===== config.mk =====
export PLATFORM = ihp-sg13g2
export DESIGN_NAME = text_console
export DESIGN_NICKNAME = d
export VERILOG_FILES = /design/src/rtl/video_package.sv /design/src/rtl/text_console.sv
export SDC_FILE = /design/constraint.sdc
export NUM_CORES = 1
export LEC_CHECK = 0
export ABC_AREA = 1
export BUFFER_PORTS_ARGS = -buffer_cell sg13g2_buf_2
export CORE_ASPECT_RATIO = 1.4
export CORE_MARGIN = 18
export CORE_UTILIZATION = 55
export CTS_CLUSTER_DIAMETER = 80
export DETAILED_ROUTE_END_ITERATION = 8
export PLACE_DENSITY = 0.83
export SYNTH_ARGS = -nofsm -noshare
export SYNTH_HDL_FRONTEND = slang
export SYNTH_SLANG_ARGS = --single-unit

===== constraint.sdc =====
create_clock -name clk -period 2.2 [get_ports clk]
set_input_delay 0.33 -clock clk [delete_from_list [all_inputs] [get_ports clk]]
set_output_delay 0.33 -clock clk [all_outputs]
set_load 0.01 [all_outputs]

===== src/rtl/video_package.sv =====
// video_package: display-memory types, control-character codes and console FSM states
// shared by the text console and the video pipeline.
package video_package;

    typedef logic [15:0] disp_addr_t;
    typedef logic [15:0] disp_data_t;

    localparam logic [7:0] CHAR_BS    = 8'h08;
    localparam logic [7:0] CHAR_LF    = 8'h0A;
    localparam logic [7:0] CHAR_FF    = 8'h0C;
    localparam logic [7:0] CHAR_CR    = 8'h0D;
    localparam logic [7:0] CHAR_SPACE = 8'h20;

    typedef enum logic [1:0] {CLEAR, IDLE, WRITE, CLRLINE} console_state_t;

    function automatic logic is_printable(input logic [7:0] c);
        return !(c inside {CHAR_BS, CHAR_LF, CHAR_FF, CHAR_CR});
    endfunction

endpackage


===== src/rtl/text_console.sv =====
// text_console: turns a character stream into display-memory writes, handling BS/LF/CR/FF
// and blanking the whole screen or a freshly entered line one cell per cycle.
module text_console
    import video_package::*;
#(
    parameter int         COLS       = 80,
    parameter int         ROWS       = 30,
    parameter disp_addr_t BASE_ADDR  = '0,
    parameter logic [7:0] CLEAR_ATTR = 8'h07
) (
    input  logic                    clk,
    input  logic                    reset,
    input  logic                    char_valid_i,
    input  logic [7:0]              char_data_i,
    input  logic [7:0]              char_attr_i,
    output logic                    char_ready_o,
    output logic                    display_wr_en_o,
    output disp_addr_t              display_wr_addr_o,
    output disp_data_t              display_wr_data_o,
    output logic [$clog2(COLS)-1:0] cursor_col_o,
    output logic [$clog2(ROWS)-1:0] cursor_row_o
);

    localparam int CW = $clog2(COLS);
    localparam int RW = $clog2(ROWS);
    localparam int NW = $clog2(COLS * ROWS);
    localparam disp_data_t BLANK = {CLEAR_ATTR, CHAR_SPACE};

    console_state_t state_q, state_d;
    logic [CW-1:0]  col_q, col_d;
    logic [RW-1:0]  row_q, row_d;
    disp_addr_t     row_base_q, row_base_d;
    logic [NW-1:0]  cnt_q, cnt_d;
    logic [7:0]     char_q, char_d;
    logic           ready_q, ready_d;
    logic           wr_en_q, wr_en_d;
    disp_addr_t     wr_addr_q, wr_addr_d;
    disp_data_t     wr_data_q, wr_data_d;
    logic           accept, last_col, last_row, adv;
    disp_addr_t     cur_addr;

    assign accept   = char_valid_i && ready_q;
    assign last_col = col_q == CW'(COLS - 1);
    assign last_row = row_q == RW'(ROWS - 1);
    assign cur_addr = row_base_q + disp_addr_t'(col_q);

    always_comb begin
        state_d    = state_q;
        col_d      = col_q;
        row_d      = row_q;
        row_base_d = row_base_q;
        cnt_d      = '0;
        char_d     = char_q;
        wr_en_d    = 1'b0;
        wr_addr_d  = cur_addr;
        wr_data_d  = BLANK;
        adv        = 1'b0;
        case (state_q)
            CLEAR: begin
                wr_en_d   = 1'b1;
                wr_addr_d = BASE_ADDR + disp_addr_t'(cnt_q);
                cnt_d     = cnt_q + 1'b1;
                state_d   = (cnt_q == NW'(COLS * ROWS - 1)) ? IDLE : CLEAR;
            end
            CLRLINE: begin
                wr_en_d   = 1'b1;
                wr_addr_d = row_base_q + disp_addr_t'(cnt_q);
                cnt_d     = cnt_q + 1'b1;
                state_d   = (cnt_q == NW'(COLS - 1)) ? IDLE : CLRLINE;
            end
            // A printable that left the cursor at column 0 has wrapped onto a new line.
            WRITE: state_d = (is_printable(char_q) && col_q == '0) ? CLRLINE : IDLE;
            IDLE: begin
                if (accept) begin
                    char_d  = char_data_i;
                    state_d = WRITE;
                    if (char_data_i == CHAR_FF) begin
                        col_d      = '0;
                        row_d      = '0;
                        row_base_d = BASE_ADDR;
                        state_d    = CLEAR;
                    end else if (char_data_i == CHAR_LF) begin
                        col_d   = '0;
                        adv     = 1'b1;
                        state_d = CLRLINE;
                    end else if (char_data_i == CHAR_CR) begin
                        col_d = '0;
                    end else if (char_data_i == CHAR_BS) begin
                        wr_en_d   = col_q != '0;
                        wr_addr_d = cur_addr - 1'b1;
                        col_d     = (col_q != '0) ? col_q - 1'b1 : col_q;
                    end else begin
                        wr_en_d   = 1'b1;
                        wr_data_d = {char_attr_i, char_data_i};
                        col_d     = last_col ? '0 : col_q + 1'b1;
                        adv       = last_col;
                    end
                end
            end
            default: state_d = CLEAR;
        endcase
        if (adv) begin
            row_d      = last_row ? '0 : row_q + 1'b1;
            row_base_d = last_row ? BASE_ADDR : row_base_q + disp_addr_t'(COLS);
        end
        // Ready waits one cycle past the final write so a clear never overlaps new input.
        ready_d = (state_d == IDLE) && !wr_en_d;
    end

    always_ff @(posedge clk or posedge reset) begin
        if (reset) begin
            state_q    <= CLEAR;
            col_q      <= '0;
            row_q      <= '0;
            row_base_q <= BASE_ADDR;
            cnt_q      <= '0;
            char_q     <= '0;
            ready_q    <= 1'b0;
            wr_en_q    <= 1'b0;
            wr_addr_q  <= '0;
            wr_data_q  <= '0;
        end else begin
            state_q    <= state_d;
            col_q      <= col_d;
            row_q      <= row_d;
            row_base_q <= row_base_d;
            cnt_q      <= cnt_d;
            char_q     <= char_d;
            ready_q    <= ready_d;
            wr_en_q    <= wr_en_d;
            wr_addr_q  <= wr_addr_d;
            wr_data_q  <= wr_data_d;
        end
    end

    assign char_ready_o      = ready_q;
    assign display_wr_en_o   = wr_en_q;
    assign display_wr_addr_o = wr_addr_q;
    assign display_wr_data_o = wr_data_q;
    assign cursor_col_o      = col_q;
    assign cursor_row_o      = row_q;

endmodule

==> flow_metrics.py, run 1 <==
metrics = {
    "clock_network": {
        "cts_max_path_buffers": 2,
        "cts.sink_count": 80,
        "postCtsSetupBuffers": 0,
        "ctsResizeCount": 0,
        "cts_tree": "done",
        "clk_pin_slew_ns": 0.03,
        "root_buffer": "buf_8",
        "clk-insertion-delay-late_ns": 0.30,
        "cts_inserted_buffers": 17,
        "cts_htree_levels": 4,
        "hold_buffers_post_cts": 0,
    },
    "synthesis": {
        "yosys.area.top_type": "dfrbpq_1",
        "postSynthRegisterBits": 80,
        "netlist_top_cells_area": "dfrbpq_1 (48%), nand2_1 (10%), nor2_1 (6.0%)",
        "synth_cell_type_count": 31,
        "synthesis.yosys.warnings": 1,
        "ys_seq_area_share_pct": 47.57,
        "synthesis.nets": 617,
        "mappedNetlistArea_sq_um": 8239,
        "synthesis.instances": 598,
        "synth.top_cell.area_share_pct": 47.57,
        "synthesis.area_per_instance_sq_um": 13.78,
    },
    "critical_path": {
        "worst_ep_required_time_ns": 2.37,
        "start_kind": "flip-flop",
        "worst-setup-path-type": "flip-flop to flip-flop",
        "cp_slowest_stage_delay_ns": 0.30,
        "critical_path.top_delay_family": "simple AND/OR/NAND/NOR gates",
        "endpoint_kind": "flip-flop",
        "timing.critical_path.arrival_ns": 1.97,
        "worst_path_most_repeated_cell": "nand2_1",
        "cell_breakdown_of_the_critical_path": "nand2_1 > nor3_1 > nand2_1 > nor2_1 > nand2_1 > nand2b_1 > o21ai_1 > nor2_1 > buf_1 > nor3_1",
        "cp_max_fo": 7,
        "crit_buf_inv": 1,
        "slowest_stage": "nor2_1",
        "critical_path.reg2reg.startpoint": "cursor_col_o[0]",
        "critPathLaunch": "cursor_col_o[0]",
    },
    "global_routing": {
        "grt_antenna_before_repair": 0,
        "maximum_number_of_pins_on_one_net_before_global_route_repair": 17,
        "grt_pass1_vias": 4084,
        "grtUsageTotal_pct": 9.025,
        "first_pass_grt_wire_length_mm": 25.74,
        "grt.overflow.total": 0,
    },
    "drt": {
        "post_route_drc_violation_count": 0,
        "routedLengthmetal2_mm": 9.091,
        "dr.pass1.iters": 4,
        "ant_nets": 0,
        "dr_wl_metal4_mm": 1.364,
        "drt_first_iter_violations": 299,
        "vias": 4308,
        "routedWlPerCell_um": 23.33,
        "routed_wl_mm": 16.22,
        "metal3WireLength_mm": 5.761,
        "avgViaCountPerCell": 6.199,
    },
    "place": {
        "place_congestion": 0.4713,
        "detailed_place_hpwl_mm": 12.75,
        "portBuffers": 64,
    },
    "power_and_ir_drop": {
        "pwr-share-seq_pct": 54.6,
        "power.density_cell_area_nw_per_um2": 360.3,
        "net_switching_power_uw": 476.7,
        "leakage_uw": 0.3883,
        "power.clock.fraction_pct": 44.1,
        "switching_share_of_power_pct": 13.70,
        "intPower_uw": 3003,
        "peakVddDrop_v": 0.003871,
        "power_frac_comb_pct": 1.2,
    },
    "sta": {
        "grt_setup_unrepaired": "false",
        "tightest_slew_ns": 0.4445,
        "holdWs_ns": 0.1846,
        "timing.clock.skew_ns": 0.007496,
        "report.final.setup_viol": 0,
        "finalSetupTns_ns": 0,
        "maxSlewHeadroom_pct": 82.27,
        "slew_viol_final": 0,
        "fmax_mhz": 557.0,
        "report.final.hold_viol_count": 0,
        "drv_fanout": 1,
        "final_min_period_over_clock_period_pct": 81.61,
        "post-route-min-period_ns": 1.795,
    },
    "die": {
        "dieHeight_um": 180.8,
        "core-area_sq_um": 14820,
        "floorplan.io_pins": 65,
        "floorplan.initialDensity_pct": 55.58,
        "die_width_um": 139.4,
        "num_tap_cells": 0,
        "die_area_sq_um": 25210,
        "floorplan.rows": 38,
    },
    "flow_run": {
        "maxCapViolations": 0,
    },
    "run_status": {
        "status": "finished, violations left",
        "violations_in_the_final_reports": "fanout limit",
    },
    "cells_and_area": {
        "layout.nets": 716,
        "area_growth_syn_to_layout_pct": 17.24,
        "antenna-diode-count": 0,
        "post_route_cells_drive_above_1_share_pct": 16.55,
    },
    "hold_path": {
        "min_path_type": "primary input to flip-flop",
        "holdCritStartpoint": "char_attr_i[5]",
    },
}
-- metrics by stage --
step	worst slack [ns]	power, uW	utilization (%)	instances	instance area [sq um]
floorplan	0.2742	1941	-	598	8239
global placement	0.2899	1958	60.11	678	8911
detailed placement	0.1890	1959	60.11	678	8911
CTS	0.4047	3499	65.17	695	9660
global route	0.1765	3561	65.17	695	9660
finish	0.4047	3480	65.17	695	9660
-- cell type report --
cell class / count / area [sq um]
Clock buffer: 17 / 749.3
Fill cell: 725 / 5164
Inverter: 89 / 500.8
Multi-Input combinational cell: 419 / 3720
Sequential cell: 80 / 3919
Timing Repair Buffer: 90 / 771.1
-- layout by cell type (no fill, tap or decap), drive strengths merged --
master	count
buf	107
nand2	127
and2	4
a21o	6
nand3b	6
nor2b	10
nor2	77
nand3	45
nand4	6
xnor2	12
inv	89
a21oi	22
nor3	37
a221oi	1
nand2b	15
mux2	1
nor4	3
xor2	3
dfrbpq	80
o21ai	39
a22oi	5
-- path summary, 6_finish.rpt --
kind | depth (start not counted) | slack, ns | endpoint
setup / recovery | 10 | 0.40 | cursor_row_o[2]
hold / removal | 2 | 0.18 | display_wr_data_o[13]
setup reg to reg | 10 | 0.40 | cursor_row_o[2]
hold reg to reg | 1 | 0.27 | cnt_q[0]
max in group asynchronous | 5 | 1.26 | cnt_q[3]
min in group asynchronous | 3 | 0.48 | char_q[6]
-- power by group through the flow --
| stage | Combinational [uW] | Clock [uW] | Sequential (uW) |
|---|---|---|---|
| 2_1_floorplan | 19.7 | 0 | 1920 |
| 3_3_place_gp | 41.3 | 0 | 1920 |
| 3_5_place_dp | 42.9 | 0 | 1920 |
| 4_1_cts | 43.6 | 1560 | 1900 |
| 5_1_grt | 47.3 | 1610 | 1900 |
| 6_report | 43.5 | 1540 | 1900 |
-- flip-flops by register name, indices dropped and copies added (netlist names) --
signal,count
char_q,8
cnt_q,12
display_wr_data_o,16
char_ready_o,1
display_wr_en_o,1
cursor_col_o,7
state_q,2
row_base_q,12
display_wr_addr_o,16
cursor_row_o,5
-- cells by family (layout without fill, tap and decap cells) --
logic type,count (synthesis),count (layout),synth area share (%)
AND/OR/NAND/NOR,330,330,33.67
buffers and inverters,99,196,7.289
flip-flops,80,80,47.57
AO/OA/AOI/OAI,73,73,8.608
XOR/XNOR,15,15,2.643
multiplexers,1,1,0.2202
-- worst register-to-register path, stage by stage, from the launching register on --
cell	delay [ns]
dfrbpq_1	0.26
nand2_1	0.11
nor3_1	0.15
nand2_1	0.13
nor2_1	0.10
nand2_1	0.07
nand2b_1	0.06
o21ai_1	0.23
nor2_1	0.30
buf_1	0.19
nor3_1	0.07
-- synth_stat cells --
| library cell | n |
|---|---|
| nor2_2 | 9 |
| nor3_1 | 32 |
| buf_2 | 2 |
| nand3_1 | 45 |
| inv_1 | 84 |
| nand3b_1 | 6 |
| xnor2_1 | 12 |
| nor3_2 | 5 |
| a21oi_2 | 2 |
| nor2_1 | 68 |
| buf_1 | 6 |
| nand2b_1 | 15 |
| buf_4 | 1 |
| o21ai_1 | 39 |
| a22oi_1 | 5 |
| inv_2 | 3 |
| nand2_2 | 10 |
| nor2b_1 | 8 |
| a221oi_1 | 1 |
| nor2b_2 | 2 |
| a21oi_1 | 20 |
| a21o_1 | 6 |
| nand2_1 | 117 |
| and2_1 | 4 |
| dfrbpq_1 | 80 |
| nand4_1 | 6 |
| buf_8 | 1 |
| mux2_1 | 1 |
| inv_4 | 2 |
| nor4_1 | 3 |
| xor2_1 | 3 |
-- per-layer routing --
metal   GRT usage [%]  part of all wire [%]  vias to the layer above
Metal1              -                     -                     2179
Metal2          25.90                    56                     1947
Metal3          11.07                    36                      182
Metal4          1.076                   8.4                        0
Metal5              0                     0                        -
Power figures use the tool's default switching activity.
==> run 2: changes to the inputs <==
Settings changed: CORE_UTILIZATION 55 to 53, PLACE_DENSITY 0.83 to 0.84.
Clock period 2.2 ns to 1.5 ns, I/O delays scaled along.
==> flow_metrics.py, run 2 (synthesized netlist as in run 1, its figures left out) <==
metrics = {
    "clock_network": {
        "hold_buffers_post_cts": 0,
        "cts_htree_levels": 4,
        "cts.sink_count": 80,
        "root_buffer": "buf_8",
        "clk_pin_slew_ns": 0.03,
        "cts_max_path_buffers": 2,
        "cts_inserted_buffers": 17,
        "clk-insertion-delay-late_ns": 0.30,
        "cts_tree": "done",
    },
    "global_routing": {
        "grt_pass1_vias": 4527,
        "grt.overflow.total": 0,
        "grt_antenna_before_repair": 0,
        "maximum_number_of_pins_on_one_net_before_global_route_repair": 17,
        "first_pass_grt_wire_length_mm": 30.55,
        "grtUsageTotal_pct": 10.51,
    },
    "drt": {
        "drt_first_iter_violations": 509,
        "vias": 4999,
        "dr.pass1.iters": 5,
        "avgViaCountPerCell": 6.288,
        "routed_wl_mm": 19.86,
        "ant_nets": 0,
        "post_route_drc_violation_count": 0,
        "routedWlPerCell_um": 24.98,
    },
    "sta": {
        "drv_fanout": 1,
        "final_min_period_over_clock_period_pct": 106.7,
        "report.final.hold_viol_count": 0,
        "worst_slack_ns": -0.1012,
        "timing.clock.skew_ns": 0.004894,
        "finalSetupTns_ns": -0.3160,
        "fmax_mhz": 624.5,
        "holdWs_ns": 0.08854,
        "maxSlewHeadroom_pct": 89.98,
        "post-route-min-period_ns": 1.601,
        "tightest_slew_ns": 0.2512,
        "grt_setup_unrepaired": "true",
        "slew_viol_final": 0,
        "report.final.setup_viol": 7,
    },
    "die": {
        "die_area_sq_um": 25950,
        "num_tap_cells": 0,
        "floorplan.rows": 38,
        "die_width_um": 141.4,
        "floorplan.io_pins": 65,
        "floorplan.initialDensity_pct": 54.57,
        "core-area_sq_um": 15100,
        "dieHeight_um": 183.5,
    },
    "place": {
        "placement.cell_area_sq_um": 9446,
        "place_congestion": 0.4766,
        "portBuffers": 64,
        "place.detailed.instances": 743,
        "detailed_place_hpwl_mm": 14.56,
    },
    "power_and_ir_drop": {
        "power.density_cell_area_nw_per_um2": 481.0,
        "leakage_uw": 0.3603,
        "peakVddDrop_v": 0.006705,
    },
    "cells_and_area": {
        "layout_commonest_cell": "buf_1",
        "postLayoutCellArea_sq_um": 10680,
        "layout.nets": 816,
        "antenna-diode-count": 0,
        "layoutNonFillerInstCount": 795,
        "post_route_cells_drive_above_1_share_pct": 23.77,
        "layout.cells.most_common_list": "buf_1 (109), nand2_1 (94), buf_2 (76)",
        "area_growth_syn_to_layout_pct": 29.60,
    },
    "critical_path": {
        "slowest_stage": "dfrbpq_2",
        "worst-setup-path-type": "flip-flop to flip-flop",
        "start_kind": "flip-flop",
        "worst_ep_required_time_ns": 1.66,
        "depth_of_the_critical_timing_path_with_buffers_and_inverters_included": 11,
        "cp_max_fo": 8,
        "timing.critical_path.arrival_ns": 1.76,
        "endpoint_kind": "flip-flop",
        "cp_slowest_stage_delay_ns": 0.21,
        "crit_buf_inv": 1,
        "critical_path.top_delay_family": "simple AND/OR/NAND/NOR gates",
        "timing.reg2reg.worst_path_depth": 11,
        "cell_breakdown_of_the_critical_path": "nand2_2 > nand2_2 > nand3_1 > nand2_2 > nand3_1 > xnor2_1 > inv_2 > nor2_2 > nand3_1 > xnor2_1 > o21ai_1",
    },
    "run_status": {
        "status": "finished, violations left",
        "violations_in_the_final_reports": "fanout limit, setup timing",
    },
    "hold_path": {
        "min_path_type": "primary input to flip-flop",
        "hold-path-cell-count": 2,
    },
    "flow_run": {
        "maxCapViolations": 0,
    },
}
run 2: cell types whose count changed in the layout (fill, tap and decap cells not counted), sizes merged:
cell,before,now
buf,107,207
run 2: final timing paths:
path                                 from                     to  slack (ns)
min reg2reg                      cnt_q[0]               cnt_q[0]        0.28
max reg2reg                 row_base_q[5]  display_wr_addr_o[14]       -0.10
max                         row_base_q[5]  display_wr_addr_o[14]       -0.10
min                        char_attr_i[6]  display_wr_data_o[14]        0.09
max in group asynchronous           reset        cursor_col_o[5]        0.91
min in group asynchronous           reset              char_q[6]        0.19
run 2: worst reg2reg max path: cells and delay by family (launching register included):
kind,cells,stage delay (ns)
AND/OR/NAND/NOR,7,0.73
buffers and inverters,1,0.07
flip-flops,1,0.21
XOR/XNOR,2,0.34
AO/OA/AOI/OAI,1,0.10
run 2: per-layer routing:
metal | track usage (%) | up-vias | wire (um)
Metal5 | 0 | - | 22
Metal4 | 0.9374 | 5 | 2173
Metal3 | 12.25 | 321 | 6859
Metal2 | 31.11 | 2286 | 10800
Metal1 | - | 2387 | -
run 2: area by class of cell:
type | count | area [sq um]
fill | 669 | 4422
sequential | 80 | 3934
multi-input combinational | 419 | 3883
timing repair buffer | 190 | 1589
clock buffer | 17 | 749.3
inverter | 89 | 522.5
run 2: power by group:
group,total [uW],internal [uW],switching [uW]
Combinational,75.6,30.2,45.3
Sequential,2790,2790,0
Clock,2270,1590,677
run 2: repair_timing:
item | CTS | global route
resized for setup | 10 | 58
setup buffers | 7 | 28
endpoints found under the setup margin | 16 | 32
endpoints found under the hold margin | 0 | 0
pin swaps | 5 | 38
run 2: metrics by stage:
stage                     setup WS [ns]  util, %  power, uW
final                           -0.1012    70.72       5136
after global routing            -0.1818    70.72       5240
after CTS                      0.003392    68.12       5153
after detailed placement        -0.1048    62.56       2884
after global placement          0.02353    62.56       2882
after floorplan                  0.1217        -       2841
==> run 3: changes to the inputs <==
Settings changed: SETUP_SLACK_MARGIN set to 0.5, TNS_END_PERCENT set to 20.
==> flow_metrics.py, run 3 (synthesized netlist as in run 1, its figures left out) <==
metrics = {
    "cells_and_area": {
        "layout_commonest_cell": "buf_1",
        "post_route_cells_drive_above_1_share_pct": 30.54,
        "layout.cells.most_common_list": "buf_1 (150), buf_2 (88), nand2_1 (86)",
        "layout.nets": 879,
        "antenna-diode-count": 0,
        "n_fill_cell": 565,
        "layoutNonFillerInstCount": 858,
        "multi_input_comb_area_sq_um": 4064,
        "total_area_of_sequential_cells_sq_um": 3939,
        "area_growth_syn_to_layout_pct": 39.35,
    },
    "hold_path": {
        "min_path_type": "primary input to flip-flop",
    },
    "drt": {
        "dr_wl_metal4_mm": 3.904,
        "vias": 5595,
        "routedLengthmetal2_mm": 12.15,
        "routed_wl_mm": 23.96,
        "routedWlPerCell_um": 27.92,
        "avgViaCountPerCell": 6.521,
        "dr.pass1.iters": 4,
        "drt_first_iter_violations": 696,
        "ant_nets": 0,
        "post_route_drc_violation_count": 0,
        "metal3WireLength_mm": 7.864,
    },
    "sta": {
        "drv_fanout": 1,
        "post-route-min-period_ns": 1.622,
        "tightest_slew_ns": 0.2476,
        "fmax_mhz": 616.6,
        "finalSetupTns_ns": -1.519,
        "timing.clock.skew_ns": 0.02497,
        "worst_slack_ns": -0.1217,
        "slew_viol_final": 0,
        "grt_setup_unrepaired": "true",
        "maxSlewHeadroom_pct": 90.12,
        "report.final.hold_viol_count": 0,
        "final_min_period_over_clock_period_pct": 108.1,
        "report.final.setup_viol": 24,
    },
    "run_status": {
        "status": "finished, violations left",
        "violations_in_the_final_reports": "fanout limit, setup timing",
    },
    "die": {
        "core-area_sq_um": 15100,
        "floorplan.initialDensity_pct": 54.57,
        "num_tap_cells": 0,
        "die_width_um": 141.4,
        "dieHeight_um": 183.5,
        "die_area_sq_um": 25950,
        "floorplan.io_pins": 65,
        "floorplan.rows": 38,
    },
    "place": {
        "place.detailed.instances": 741,
        "portBuffers": 64,
        "place_congestion": 0.4907,
        "detailed_place_hpwl_mm": 13.93,
    },
    "power_and_ir_drop": {
        "leakage_uw": 0.3349,
        "peakVddDrop_v": 0.01072,
        "power_frac_comb_pct": 1.4,
        "net_switching_power_uw": 740.1,
        "intPower_uw": 4412,
        "switching_share_of_power_pct": 14.36,
        "power.clock.fraction_pct": 44.4,
        "power.density_cell_area_nw_per_um2": 448.8,
        "pwr-share-seq_pct": 54.2,
    },
    "clock_network": {
        "clk-insertion-delay-late_ns": 0.31,
        "cts_max_path_buffers": 2,
        "cts_tree": "done",
        "cts_htree_levels": 4,
        "cts.sink_count": 80,
        "root_buffer": "buf_8",
        "clk_pin_slew_ns": 0.03,
        "hold_buffers_post_cts": 0,
        "cts_inserted_buffers": 17,
    },
    "global_routing": {
        "grt_pass1_vias": 4770,
        "grt_antenna_before_repair": 0,
        "first_pass_grt_wire_length_mm": 32.48,
        "grt.overflow.total": 0,
        "grtUsageTotal_pct": 11.17,
        "maximum_number_of_pins_on_one_net_before_global_route_repair": 17,
    },
    "flow_run": {
        "maxCapViolations": 0,
    },
    "critical_path": {
        "timing.critical_path.arrival_ns": 1.80,
        "endpoint_kind": "flip-flop",
        "cp_slowest_stage_delay_ns": 0.22,
        "worst-setup-path-type": "flip-flop to flip-flop",
        "start_kind": "flip-flop",
        "cp_max_fo": 6,
        "cell_breakdown_of_the_critical_path": "nand2_2 > nand2_2 > nand3_1 > nand2_2 > buf_1 > nand2_2 > nor2b_2 > nor2_2 > nand2_1 > nor2_2 > nand3_1 > nand2_1 > nand2_1 > nand2_1 > nand3_1",
        "worst_ep_required_time_ns": 1.68,
        "slowest_stage": "dfrbpq_2",
    },
}
## run 3: changes by cell type in the layout (fill, tap and decap cells not counted), moves of 4 or more
cell     before  now
nor3_2        9   20
buf_2        76   88
inv_1        74   64
nand2_2      33   41
buf_1       109  150
buf_8         5    9
nor2_2       18   36
buf_4         1    7
nor3_1       28   17
inv_2        12   19
nor2_1       59   41
nand2_1      94   86
## run 3: path summary, 6_finish.rpt
| check | start | endpoint | slack [ns] | cells after the start |
|---|---|---|---|---|
| max | cursor_col_o[5] | display_wr_addr_o[15] | -0.12 | 15 |
| min reg2reg | cnt_q[0] | cnt_q[0] | 0.27 | 1 |
| min | char_attr_i[4] | display_wr_data_o[12] | 0.08 | 2 |
| max reg2reg | cursor_col_o[5] | display_wr_addr_o[15] | -0.12 | 15 |
| max in group asynchronous | reset | cursor_row_o[1] | 0.79 | 5 |
| min in group asynchronous | reset | char_q[6] | 0.16 | 2 |
## run 3: layer usage
metal,up-vias,share of wire (%),global-route usage [%]
Metal5,-,0.17,0
Metal4,8,16,1.415
Metal3,516,33,13.26
Metal2,2556,51,32.35
Metal1,2515,-,-
## run 3: layout make-up
class                   count  share of cell area (%)
multi-input cells         419                   35.40
inverters                  89                   4.804
clock buffers              17                   6.527
repair buffers            253                   18.96
flip-flops and latches     80                   34.31
## run 3: worst max-delay path: cells and delay by family (launching register included)
kind          cells  cell delay [ns]
buf+inv           1             0.10
flops             1             0.22
simple gates     14             1.21
## run 3: power by group through the flow
stage / Combinational [uW] / Sequential (uW) / Clock [uW]
floorplan: 29.1 / 2810 / 0
finish: 74.1 / 2790 / 2290
detailed placement: 69.3 / 2810 / 0
global route: 78.7 / 2790 / 2400
global placement: 65.2 / 2810 / 0
CTS: 70.4 / 2790 / 2290
## run 3: what timing repair did
| action | CTS | global route |
|---|---|---|
| setup buffers | 52 | 48 |
| setup endpoints to repair | 75 | 83 |
| gates resized for setup | 58 | 94 |
| pin swaps | 27 | 69 |
## run 3: per-stage QoR
stage	power, uW	utilization [%]	hold slack [ns]	area, sq um	worst slack, ns
6_report	5153	76.04	0.07706	11480	-0.1217
5_1_grt	5269	76.04	0.01693	11480	-0.2304
4_1_cts	5146	71.32	0.06355	10770	0.06796
3_5_place_dp	2880	62.22	0.2693	9395	-0.1392
3_3_place_gp	2876	62.17	0.2596	9388	0.01044
2_1_floorplan	2840	-	0.2467	8245	0.1217
